===== src/rtl/spi_avalon_master_bridge.sv =====
// SPI slave (mode 0, MSB first) to Avalon-MM master bridge, oversampled in the MCLK domain.
// Define BRIDGE_TIMEOUT_EN to add the waitrequest timeout with sticky error status.
module spi_avalon_master_bridge #(
    parameter int unsigned ADDR_W      = 16,
    parameter int unsigned SYNC_STAGES = 2,
    parameter int unsigned TIMEOUT_CYC = 1024
) (
    input  logic              rsi_MRST_reset,
    input  logic              csi_MCLK_clk,
    input  logic              coe_spi_sck,
    input  logic              coe_spi_cs_n,
    input  logic              coe_spi_mosi,
    output logic              coe_spi_miso,
    output logic [ADDR_W-1:0] avm_m0_address,
    output logic [31:0]       avm_m0_writedata,
    input  logic [31:0]       avm_m0_readdata,
    output logic [3:0]        avm_m0_byteenable,
    output logic              avm_m0_write,
    output logic              avm_m0_read,
    input  logic              avm_m0_waitrequest
);

    typedef enum logic [2:0] {
        StIdle, StCmd, StAddr, StWdata, StRdReq, StWrReq, StDone
    } state_e;

    state_e state_q, state_d;

    logic [SYNC_STAGES-1:0] sck_sync, cs_sync, mosi_sync;
    logic                   sck_prev, cs_prev;
    logic                   sck_s, cs_s, mosi_s;
    logic                   sck_rise, sck_fall, cs_fall;

    logic [5:0]        bit_cnt_q;
    logic [30:0]       rx_sr_q;
    logic              cmd_wr_q;
    logic [3:0]        be_q;
    logic [ADDR_W-1:0] addr_q;
    logic [31:0]       wdata_q;
    logic [31:0]       rdata_q;
    logic              rd_valid_q;
    logic              miso_q;
    logic [4:0]        rd_idx;
    logic              frame_rx;
    logic              rd_done;
    logic              timeout;
    logic              err;

    // cs_n synchronizer resets high so reset release never looks like a frame start
    always_ff @(posedge csi_MCLK_clk or posedge rsi_MRST_reset) begin
        if (rsi_MRST_reset) begin
            sck_sync  <= '0;
            cs_sync   <= '1;
            mosi_sync <= '0;
            sck_prev  <= 1'b0;
            cs_prev   <= 1'b1;
        end else begin
            sck_sync  <= {sck_sync[SYNC_STAGES-2:0], coe_spi_sck};
            cs_sync   <= {cs_sync[SYNC_STAGES-2:0], coe_spi_cs_n};
            mosi_sync <= {mosi_sync[SYNC_STAGES-2:0], coe_spi_mosi};
            sck_prev  <= sck_s;
            cs_prev   <= cs_s;
        end
    end

    assign sck_s    = sck_sync[SYNC_STAGES-1];
    assign cs_s     = cs_sync[SYNC_STAGES-1];
    assign mosi_s   = mosi_sync[SYNC_STAGES-1];
    assign sck_rise = sck_s & ~sck_prev;
    assign sck_fall = ~sck_s & sck_prev;
    assign cs_fall  = ~cs_s & cs_prev;

    assign frame_rx = (state_q == StCmd) || (state_q == StAddr) || (state_q == StWdata);
    assign rd_done  = (state_q == StRdReq) && (!avm_m0_waitrequest || timeout);
    // Frame bit 24 carries readdata[31], bit 55 carries readdata[0]
    assign rd_idx   = 5'd23 - bit_cnt_q[4:0];

    always_ff @(posedge csi_MCLK_clk or posedge rsi_MRST_reset) begin
        if (rsi_MRST_reset) begin
            state_q <= StIdle;
        end else begin
            state_q <= state_d;
        end
    end

    always_comb begin
        state_d = state_q;
        unique case (state_q)
            StIdle:  if (cs_fall) state_d = StCmd;
            StCmd: begin
                if (cs_s) state_d = StIdle;
                else if (sck_rise && bit_cnt_q == 6'd7) state_d = StAddr;
            end
            StAddr: begin
                if (cs_s) state_d = StIdle;
                else if (sck_rise && bit_cnt_q == 6'd23) state_d = cmd_wr_q ? StWdata : StRdReq;
            end
            StWdata: begin
                if (cs_s) state_d = StIdle;
                else if (sck_rise && bit_cnt_q == 6'd55) begin
                    state_d = (be_q == 4'b0000) ? StDone : StWrReq;
                end
            end
            StRdReq, StWrReq: if (!avm_m0_waitrequest || timeout) state_d = StDone;
            StDone:  if (cs_s) state_d = StIdle;
            default: state_d = StIdle;
        endcase
    end

    always_comb begin
        avm_m0_read  = (state_q == StRdReq);
        avm_m0_write = (state_q == StWrReq);
    end

    always_ff @(posedge csi_MCLK_clk or posedge rsi_MRST_reset) begin
        if (rsi_MRST_reset) begin
            bit_cnt_q  <= '0;
            rx_sr_q    <= '0;
            cmd_wr_q   <= 1'b0;
            be_q       <= '0;
            addr_q     <= '0;
            wdata_q    <= '0;
            rdata_q    <= '0;
            rd_valid_q <= 1'b0;
            miso_q     <= 1'b0;
        end else if (cs_fall) begin
            bit_cnt_q  <= '0;
            rd_valid_q <= 1'b0;
            miso_q     <= 1'b0;
        end else begin
            if (sck_rise && state_q != StIdle && bit_cnt_q < 6'd56) begin
                bit_cnt_q <= bit_cnt_q + 6'd1;
            end
            if (sck_rise && frame_rx) begin
                rx_sr_q <= {rx_sr_q[29:0], mosi_s};
                if (state_q == StCmd && bit_cnt_q == 6'd7) begin
                    cmd_wr_q <= rx_sr_q[6];
                    be_q     <= {rx_sr_q[2:0], mosi_s};
                end
                if (state_q == StAddr && bit_cnt_q == 6'd23) begin
                    addr_q <= ADDR_W'({rx_sr_q[14:0], mosi_s});
                end
                if (state_q == StWdata && bit_cnt_q == 6'd55) begin
                    wdata_q <= {rx_sr_q, mosi_s};
                end
            end
            if (rd_done) begin
                rdata_q <= timeout ? 32'hDEAD_BEEF : avm_m0_readdata;
                // Data only reaches MISO if it arrives before byte 3 has ended
                if (bit_cnt_q < 6'd32) rd_valid_q <= 1'b1;
            end
            if (state_q == StIdle) begin
                miso_q <= 1'b0;
            end else if (sck_fall) begin
                if (bit_cnt_q == 6'd7) begin
                    miso_q <= err;
                end else if (bit_cnt_q >= 6'd24 && bit_cnt_q < 6'd56) begin
                    miso_q <= rd_valid_q & rdata_q[rd_idx];
                end else begin
                    miso_q <= 1'b0;
                end
            end
        end
    end

`ifdef BRIDGE_TIMEOUT_EN
    localparam int unsigned ToW = $clog2(TIMEOUT_CYC + 1);

    logic [ToW-1:0] to_cnt_q;
    logic           err_q;

    always_ff @(posedge csi_MCLK_clk or posedge rsi_MRST_reset) begin
        if (rsi_MRST_reset) begin
            to_cnt_q <= '0;
            err_q    <= 1'b0;
        end else begin
            if ((avm_m0_read || avm_m0_write) && avm_m0_waitrequest && !timeout) begin
                to_cnt_q <= to_cnt_q + 1'b1;
            end else begin
                to_cnt_q <= '0;
            end
            // Sticky until the status bit has been clocked out to the MCU
            if (timeout) begin
                err_q <= 1'b1;
            end else if (state_q == StCmd && sck_rise && bit_cnt_q == 6'd7) begin
                err_q <= 1'b0;
            end
        end
    end

    assign timeout = (avm_m0_read || avm_m0_write) && avm_m0_waitrequest &&
                     (to_cnt_q == ToW'(TIMEOUT_CYC - 1));
    assign err     = err_q;
`else
    // Requests wait indefinitely for waitrequest to drop
    assign timeout = (TIMEOUT_CYC == 0) && 1'b0;
    assign err     = 1'b0;
`endif

    assign coe_spi_miso      = miso_q;
    assign avm_m0_address    = {addr_q[ADDR_W-1:2], 2'b00};
    assign avm_m0_writedata  = wdata_q;
    assign avm_m0_byteenable = be_q;

endmodule


===== config.mk =====
export PLATFORM = asap7
export DESIGN_NAME = spi_avalon_master_bridge
export DESIGN_NICKNAME = d
export VERILOG_FILES = /design/src/rtl/spi_avalon_master_bridge.sv
export SDC_FILE = /design/constraint.sdc
export NUM_CORES = 1
export LEC_CHECK = 0
export BUFFER_PORTS_ARGS = -buffer_cell BUFx2_ASAP7_75t_R
export CORE_MARGIN = 1.2
export CORE_UTILIZATION = 58
export CORNER = BC
export CTS_CLUSTER_DIAMETER = 15
export CTS_CLUSTER_SIZE = 24
export DETAILED_ROUTE_END_ITERATION = 8
export HOLD_SLACK_MARGIN = 6.0
export MAX_ROUTING_LAYER = M5
export PLACE_DENSITY = 0.81
export SYNTH_ARGS = -nofsm -noshare
export SYNTH_HDL_FRONTEND = slang
export SYNTH_SLANG_ARGS = --single-unit

===== constraint.sdc =====
# times in ps, capacitances in fF
create_clock -name csi_MCLK_clk -period 500 [get_ports csi_MCLK_clk]
set_input_delay 50 -clock csi_MCLK_clk [delete_from_list [all_inputs] [get_ports csi_MCLK_clk]]
set_output_delay 50 -clock csi_MCLK_clk [all_outputs]
set_load 1 [all_outputs]

==> run metrics, run 1 <==
outcome=complete, no violations; Total Routing Usage GR=0.1194; cell chain of the critical path=NAND2x1, OA21x2, AND2x2, AND5x2, BUFx3, OA21x2; post-synthesis area per instance=0.1523 um2; Synth area leaders=DFFASRHQNx1 54%, OA21x2 10%, NAND2x1 8.7%; post-synthesis sequential area ratio=0.5428; dpl hpwl=1154 um; cts bufs inserted=17; post-synth top area share=0.5428; H-tree levels=4; drt wl/cell=1.726 um; Final setup viols=0; CP peak stage delay=90 ps; Filler cells=752; CP Class=flip-flop to flip-flop; GRT Residual Overflow=0; commonest cells after routing, fill and taps aside=133 x DFFASRHQNx1, 133 x TIEHIx1, 121 x BUFx2, 94 x OA21x2, 92 x NAND2x1; unrepaired setup endpoints after global routing=false; starting density of the core=0.5944; hold crit path type=input pin to flip-flop; DR iter-0 viols=202; Synth cell types=28; CP max FO=52; worst skew pair latency=62 ps; Slew HR=0.2216; CTS clock-pin slew for the worst setup and hold paths=12 ps; Nets=887; worst vdd ir=3.553 mV; TritonCTS clock tree=built; leading register cell type out of synthesis=DFFASRHQNx1; IO Port Bufs=90; Tmin final=367.5 ps; hold_buf cts=28; Tot Pwr=1.423 mW; hold slack=10.22 ps; Pwr Density=12,700 nW/um2; post-CTS resize count=0; total core area=156.3 um2; number of synthesized register bits=133; f_max=2.721 GHz; post-synthesis cell count=610; # DRC=0; DRT Pass-1 Iters=4; crit path capture type=flip-flop; Max Slew Vio Count=0; Die ar.=226.7 um2; Yosys warning count=1; clk root buf=BUFx4; Most Frequent Cell on Critical Path=OA21x2; slowest CP cell=AND5x2; footprint of the multi-input gates=34.66 um2; DP Area=104.4 um2; Fin Clk Skew=3.663 ps; I/O pin total=93; Sequential Area=50.42 um2; layout cell share with drive strength beyond 1=0.3550; Die W=15.06 um; post-synthesis async set-or-reset flop share=1.000; Startpoint Class=flip-flop; Final Hold Fails=0; via count=6,243; largest net degree at the start of global routing=94; area grow syn2layout=20.59%; Pleak=58.87 nW; Ant. Diodes=0; vias in the first global route=5,877; Post-CTS Setup Repair Bufs=0; RD Place Congestion=0.5944; Row Count=46; Sum Neg Setup Slack=0 ps; antenna-violating nets left=0; total of max-cap violations=0; final WL=1647 um; Data arrival, critical path=414 ps; Yosys top cell by area=DFFASRHQNx1; Final Core Density=0.7168; routed vias/inst=6.544; CTS Buffer Depth=2; Post-Layout Inst Area=112.0 um2; first-pass GRT wire length=2736 um; Die Y=15.06 um; data required time of the worst path=547 ps; Final Cycle Share=0.7350; clk sinks=133; Netlist Area Pre-Place=92.89 um2; worst-margin pin slew=249.1 ps
cells by family after synthesis:
logic type / after synthesis / share of synthesized area
xor gates and xnor gates: 3 / 0.005180
other: 2 / 0.0009418
buffers and inverters: 121 / 0.08319
AOI/OAI and AO/OA: 152 / 0.1752
DFF: 133 / 0.5428
and+or+nand+nor: 199 / 0.1927
report_power, final:
part / internal, mW / switching, mW
Combinational: 0.211 / 0.193
Clock: 0.254 / 0.170
Sequential: 0.476 / 0.119
per-stage QoR:
stage	setup slack, ps	cells
floorplan	101.7	743
global placement	161.8	892
detailed placement	153.3	892
CTS	150.5	952
global route	124.5	954
finish	132.5	954
metal layers:
| layer | vias up | track usage | share of wire | routed length [um] |
|---|---|---|---|---|
| M7 | - | - | 0 | 0 |
| M6 | 0 | - | 0 | 0 |
| M5 | 0 | 0.02530 | 0.029 | 48 |
| M4 | 63 | 0.03172 | 0.098 | 161 |
| M3 | 410 | 0.1923 | 0.52 | 855 |
| M2 | 3453 | 0.1987 | 0.35 | 581 |
| M1 | 2317 | - | - | - |
worst max-delay path, delay by kind of cell (launching register included):
kind,cells,cell delay [ps]
AND/OR/NAND/NOR,3,148
AO/OA/AOI/OAI,2,75
flip-flops,1,63
buffers and inverters,1,41
registers in the layout (all words and copies together) (netlist names):
signal             flops
avm_m0_writedata      32
rdata_q               32
rx_sr_q               31
addr_q                14
bit_cnt_q              6
avm_m0_byteenable      4
state_q                3
cs_sync                2
mosi_sync              2
sck_sync               2
cmd_wr_q               1
coe_spi_miso           1
cs_prev                1
rd_valid_q             1
sck_prev               1
cells in the mapped netlist (all sizes together) (2+ instances only):
cell / number
OR3: 13
BUF: 38
OA21: 94
AND5: 3
NAND2: 92
OR2: 16
AOI21: 34
NOR2: 7
AND3: 40
DFFASRHQN: 133
INV: 83
XNOR2: 3
OR4: 6
AO21: 5
AND2: 16
OA211: 15
AND4: 5
OAI21: 2
final cells by class:
type                            instances  share of cell area
Tap cell                               92             0.02395
Clock buffer                           23             0.03918
Multi-Input combinational cell        354              0.3094
Clock inverter                          9            0.007029
Timing Repair Buffer                  125             0.08473
Inverter                               83             0.03293
Sequential cell                       133              0.4501
Tie cell                              135             0.05271
path summary, 6_finish.rpt:
kind	startpoint	endpoint	slack [ps]	cells past startpoint
setup / recovery	state_q[0]	avm_m0_writedata[3]	132	6
hold / removal	coe_spi_cs_n	cs_sync[0]	10	3
setup reg to reg	state_q[0]	avm_m0_writedata[3]	132	6
hold reg to reg	mosi_sync[0]	mosi_sync[1]	31	1
max in group asynchronous	rsi_MRST_reset	rx_sr_q[19]	365	5
min in group asynchronous	rsi_MRST_reset	mosi_sync[0]	20	3
No activity file was read; power rests on OpenSTA's default activity.
==> run 2: changes to the inputs <==
- clock period: 500 -> 360 ps (I/O delays scaled with it)
==> run 2 against run 1 <==
Clock-buffer cell count did not move. Final cell count is 4.4% higher. Fmax grew 31%. Critical endpoint is now avm_m0_writedata[13]. First-iteration DRC count fell by 8.4%. Utilization up 2.1 points. Register-to-register slack worse by 53 ps. Sequential power is 39% higher. Global-route usage is 0.21 points higher. Sequential share of layout area fell by 1.3 points.
==> run metrics, run 2 (same netlist as run 1, synthesis figures left out) <==
outcome=complete, no violations (unchanged); worst vdd ir=5.717 mV (was 3.553 mV); CTS Buffer Depth=2 (unchanged); via count=6,342 (was 6,243); RD Place Congestion=0.6178 (was 0.5944); IO Port Bufs=90 (unchanged); Die W=15.06 um (unchanged); DRT M2 WL=580 um (was 581 um); sequential power share=0.412 (was 0.418); Post-Layout Inst Area=115.3 um2 (was 112.0 um2); Nets=929 (was 887); CP peak stage delay=65 ps (was 90 ps); Max Slew Vio Count=0 (unchanged); GRT Residual Overflow=0 (unchanged); area grow syn2layout=24.08% (was 20.59%); Clk pwr share=0.302 (was 0.298); P_int=1.334 mW (was 0.9407 mW); routed vias/inst=6.367 (was 6.544); slowest CP cell=DFFASRHQNx1 (was AND5x2); worst skew pair latency=62 ps (about the same); Post-Layout Cell Count=996 (was 954); worst-margin pin slew=164.3 ps (was 249.1 ps); Tmin final=280.9 ps (was 367.5 ps); Sum Neg Setup Slack=0 ps (unchanged); Row Count=46 (unchanged); Die Y=15.06 um (unchanged); unrepaired setup endpoints after global routing=false (unchanged); largest net degree at the start of global routing=58 (was 94); data required time of the worst path=407 ps (was 547 ps); Pleak=61.23 nW (was 58.87 nW); Cell Count Post-Placement=897 (was 892); post-CTS resize count=0 (unchanged); Final Hold Fails=0 (unchanged); commonest cells after routing, fill and taps aside=158 x BUFx2, 133 x DFFASRHQNx1, 133 x TIEHIx1, 94 x OA21x2, 92 x NAND2x1 (was 133 x DFFASRHQNx1, 133 x TIEHIx1, 121 x BUFx2, 94 x OA21x2, 92 x NAND2x1); clk sinks=133 (unchanged); Psw=0.6692 mW (was 0.4820 mW); f_max=3.560 GHz (was 2.721 GHz); layout cell share with drive strength beyond 1=0.3850 (was 0.3550); Startpoint Class=flip-flop (unchanged); final WL=1674 um (was 1647 um); Data arrival, critical path=328 ps (was 414 ps); Die ar.=226.7 um2 (unchanged); DRT Pass-1 Iters=4 (unchanged); hold crit path type=input pin to async pin (was input pin to flip-flop); worst setup margin=79.08 ps (was 132.5 ps); first-pass GRT wire length=2781 um (was 2736 um); TritonCTS clock tree=built (unchanged); CTS clock-pin slew for the worst setup and hold paths=11 ps (was 12 ps); CP Class=flip-flop to flip-flop (unchanged); DR iter-0 viols=185 (was 202); total core area=156.3 um2 (unchanged); starting density of the core=0.5944 (unchanged); Total Routing Usage GR=0.1215 (was 0.1194); Switching Share=0.3341 (was 0.3388); H-tree levels=4 (unchanged); hold slack=6.646 ps (was 10.22 ps); Fin Clk Skew=3.707 ps (was 3.663 ps); vias in the first global route=6,039 (was 5,877); CP max FO=24 (was 52); Ant. Diodes=0 (unchanged); antenna-violating nets left=0 (unchanged); crit path capture type=flip-flop (unchanged); post-placement worst setup slack=83.20 ps (was 153.3 ps); commonest non-fill, non-tap cell in the layout=BUFx2; I/O pin total=93 (unchanged); Pwr Density=17,380 nW/um2 (was 12,700 nW/um2); total of max-cap violations=0 (unchanged); Final setup viols=0 (unchanged); # DRC=0 (unchanged); cell chain of the critical path=OR2x2, OR4x1, INVx1, AND5x2, BUFx3, OA21x2 (was NAND2x1, OA21x2, AND2x2, AND5x2, BUFx3, OA21x2); dpl hpwl=1139 um (was 1154 um); Gate power share=0.286 (was 0.284); clk root buf=BUFx4 (unchanged); M4 wire len=196 um (was 161 um); Final Cycle Share=0.7803 (was 0.7350); DP Area=105.0 um2 (was 104.4 um2); cts bufs inserted=17 (unchanged); drt wl/cell=1.681 um (was 1.726 um); routed length on M3=852 um (was 855 um); Slew HR=0.4866 (was 0.2216)
==> run 2: timing repair <==
action | CTS | global route
hold buffers | 64 | 3
hold endpoints to repair | 66 | 3
endpoints found under the setup margin | 0 | 0
setup buffers | 0 | 0
==> run 2: worst paths after layout <==
kind                       cells after the start  slack (ps)                start              endpoint
max in group asynchronous                      4         246       rsi_MRST_reset           rdata_q[20]
max reg2reg                                    6          79         bit_cnt_q[1]  avm_m0_writedata[13]
min                                            3           7       rsi_MRST_reset   avm_m0_writedata[4]
min reg2reg                                    1          31           cs_sync[0]            cs_sync[1]
min in group csi_MCLK_clk                      4          11  avm_m0_readdata[28]           rdata_q[28]
max                                            6          79         bit_cnt_q[1]  avm_m0_writedata[13]
==> run 2: worst max-delay path: cells and delay by family (launching register included) <==
family,cells,cell delay [ps]
AND/OR/NAND/NOR,3,122
flip-flops,1,65
buffers and inverters,2,51
AO/OA/AOI/OAI,1,22
==> run 2: cell type report <==
cell class	count	area [um2]
tie	135	5.905
sequential	133	50.42
clock buffer	23	4.607
tap	92	2.683
multi-input combinational	354	34.66
timing repair buffer	167	12.55
inverter	83	3.689
clock inverter	9	0.7436
fill	731	41.01
==> run 2: power groups by stage <==
stage                     Combinational, mW  Sequential, mW  Clock, mW
after floorplan                       0.537           0.794          0
after global placement                0.541           0.831          0
after global routing                  0.596           0.834      0.630
after CTS                             0.567           0.825      0.608
final                                 0.573           0.825      0.605
after detailed placement              0.549           0.834          0
==> run 2: through the flow <==
step | utilization | power (mW)
after CTS | 0.7361 | 1.999
after global routing | 0.7375 | 2.060
final | 0.7375 | 2.003
after floorplan | - | 1.331
after global placement | 0.6720 | 1.372
after detailed placement | 0.6720 | 1.383
==> run 2: routing by layer <==
layer	share of wire	global-route usage
M6	0	-
M4	0.12	0.03779
M2	0.35	0.2064
M7	0	-
M5	0.027	0.02620
M3	0.51	0.1876
==> run 3: changes to the inputs <==
- CORE_UTILIZATION: 58 -> 53
- PLACE_DENSITY: 0.81 -> 0.78
- clock period: 360 -> 246 ps (I/O delays scaled with it)
==> run 3 against run 2 <==
Via count is 3.3% higher. Sequential share of layout area down 1.3 points. Largest power group unchanged. Clock skew increased by 0.39 ps. Highest routed layer unchanged. Largest cell class unchanged. Critical path type unchanged. Power up 51%.
==> run metrics, run 3 (same netlist as run 1, synthesis figures left out) <==
outcome=complete, no violations (unchanged); hold_buf cts=102 (was 64); Fin Clk Skew=4.102 ps (was 3.707 ps); GR M2 Demand/Resource=0.1968 (was 0.2064); post-CTS resize count=0 (unchanged); Ant. Diodes=0 (unchanged); Data arrival, critical path=280 ps (was 328 ps); DRT M2 WL=614 um (was 580 um); worst vdd ir=9.357 mV (was 5.717 mV); Final setup viols=0 (unchanged); drt wl/cell=1.698 um (was 1.681 um); R2R Path Start=bit_cnt_q[3] (was bit_cnt_q[1]); Row Count=48 (was 46); total of max-cap violations=0 (unchanged); GR Layer Usage M4=0.02486 (was 0.03779); starting density of the core=0.5440 (was 0.5944); CTS clock-pin slew for the worst setup and hold paths=11 ps (about the same); first-pass GRT wire length=2952 um (was 2781 um); Max Slew Vio Count=0 (unchanged); Startpoint Class=flip-flop (unchanged); f_max=4.270 GHz (was 3.560 GHz); Tmin final=234.2 ps (was 280.9 ps); GRT Residual Overflow=0 (unchanged); M4 wire len=148 um (was 196 um); Pleak=64.05 nW (was 61.23 nW); clk sinks=133 (unchanged); cts bufs inserted=17 (unchanged); routing usage on M3=0.1971 (was 0.1876); CP Class=flip-flop to flip-flop (unchanged); H-tree levels=4 (unchanged); hold crit path type=input pin to flip-flop (was input pin to async pin); Pwr Density=25,510 nW/um2 (was 17,380 nW/um2); worst reg2reg path endpoint=avm_m0_writedata[24] (was avm_m0_writedata[13]); Die ar.=244.5 um2 (was 226.7 um2); CP max FO=44 (was 24); worst setup margin=11.81 ps (was 79.08 ps); Cell Count Post-Placement=908 (was 897); routed vias/inst=6.286 (was 6.367); via count=6,550 (was 6,342); Reg2Reg Setup Slack=12 ps (was 79 ps); hold slack=9.309 ps (was 6.646 ps); Filler cells=817 (was 731); Worst Reg-to-Reg Cells=6 (unchanged); CTS Buffer Depth=2 (unchanged); worst-margin pin slew=108.5 ps (was 164.3 ps); dpl hpwl=1194 um (was 1139 um); Nets=971 (was 929); total core area=170.8 um2 (was 156.3 um2); Sequential Area=50.42 um2 (unchanged); I/O pin total=93 (unchanged); Sum Neg Setup Slack=0 ps (unchanged); RD Place Congestion=0.5947 (was 0.6178); worst skew pair latency=62 ps (about the same); Slew HR=0.6611 (was 0.4866); Die W=15.64 um (was 15.06 um); final WL=1769 um (was 1674 um); hold_sp=coe_spi_mosi; layout cell share with drive strength beyond 1=0.4123 (was 0.3850); Final Hold Fails=0 (unchanged); routed length on M3=950 um (was 852 um); DRT Pass-1 Iters=6 (was 4); Worst Setup EP=avm_m0_writedata[24] (was avm_m0_writedata[13]); Total Routing Usage GR=0.1199 (was 0.1215); Post-Layout Cell Count=1,042 (was 996); largest net degree at the start of global routing=75 (was 58); Final Cycle Share=0.9520 (was 0.7803); antenna-violating nets left=0 (unchanged); # DRC=0 (unchanged); footprint of the multi-input gates=34.66 um2 (unchanged); commonest cells after routing, fill and taps aside=193 x BUFx2, 133 x DFFASRHQNx1, 133 x TIEHIx1, 94 x OA21x2, 92 x NAND2x1 (was 158 x BUFx2, 133 x DFFASRHQNx1, 133 x TIEHIx1, 94 x OA21x2, 92 x NAND2x1); vias in the first global route=6,286 (was 6,039); area grow syn2layout=27.91% (was 24.08%); clk root buf=BUFx4 (unchanged); Setup crit start=bit_cnt_q[3] (was bit_cnt_q[1]); crit path capture type=flip-flop (unchanged); post-placement worst setup slack=24.05 ps (was 83.20 ps); data required time of the worst path=292 ps (was 407 ps); DR iter-0 viols=167 (was 185); gr busiest metal=M3 (was M2); unrepaired setup endpoints after global routing=false (unchanged); commonest non-fill, non-tap cell in the layout=BUFx2 (unchanged); Die Y=15.64 um (was 15.06 um); Post-CTS Setup Repair Bufs=0 (unchanged); IO Port Bufs=90 (unchanged); TritonCTS clock tree=built (unchanged)
-- run 3: changes by cell type in the layout (fill, tap and decap cells not counted) --
cell / before / now
BUFx12: 5 / 2
BUFx2: 158 / 193
BUFx24: 0 / 1
BUFx3: 6 / 13
BUFx6f: 4 / 3
BUFx8: 0 / 4
INVx3: 6 / 3
INVx5: 2 / 4
-- run 3: cell type report --
| class | instances | area share |
|---|---|---|
| clock buffer | 24 | 0.03878 |
| clock inverter | 8 | 0.006136 |
| inverter | 83 | 0.03105 |
| multi-input combinational | 354 | 0.2917 |
| sequential | 133 | 0.4243 |
| tap | 96 | 0.02356 |
| tie | 135 | 0.04970 |
| timing repair buffer | 209 | 0.1347 |
-- run 3: power breakdown --
| part | switching (mW) | internal [mW] | total, mW |
|---|---|---|---|
| sequential | 0.219 | 0.967 | 1.19 |
| combinational | 0.448 | 0.517 | 0.965 |
| clock | 0.345 | 0.536 | 0.880 |
| total | 1.01 | 2.02 | 3.03 |
-- run 3: worst max-delay path, cell delays in order, from the launching register on --
cell,delay (ps)
DFFASRHQNx1,55
INVx1,20
OR4x1,34
INVx1,12
AND5x2,31
BUFx6f,26
OA21x2,25
-- run 3: layer usage --
| layer | vias to the layer above | share of wire |
|---|---|---|
| M1 | 2485 | - |
| M5 | 0 | 0.032 |
| M7 | - | 0 |
| M4 | 59 | 0.084 |
| M6 | 0 | 0 |
| M3 | 408 | 0.54 |
| M2 | 3598 | 0.35 |
-- run 3: worst min-delay path by stage --
| stage | endpoint | slack, ps | depth (start not counted) |
|---|---|---|---|
| floorplan | cs_sync[0] | 15 | 0 |
| global route | mosi_sync[0] | 7 | 5 |
| global placement | mosi_sync[0] | 26 | 1 |
| finish | mosi_sync[0] | 9 | 5 |
| detailed placement | sck_sync[0] | 26 | 1 |
| CTS | mosi_sync[0] | 7 | 5 |
-- run 3: stage by stage --
stage,utilization,cell area (um2),power (mW)
after global placement,0.6210,106.0,2.031
after CTS,0.6958,118.8,3.023
after global routing,0.6958,118.8,3.118
after floorplan,-,98.72,1.948
final,0.6958,118.8,3.031
after detailed placement,0.6210,106.0,2.048
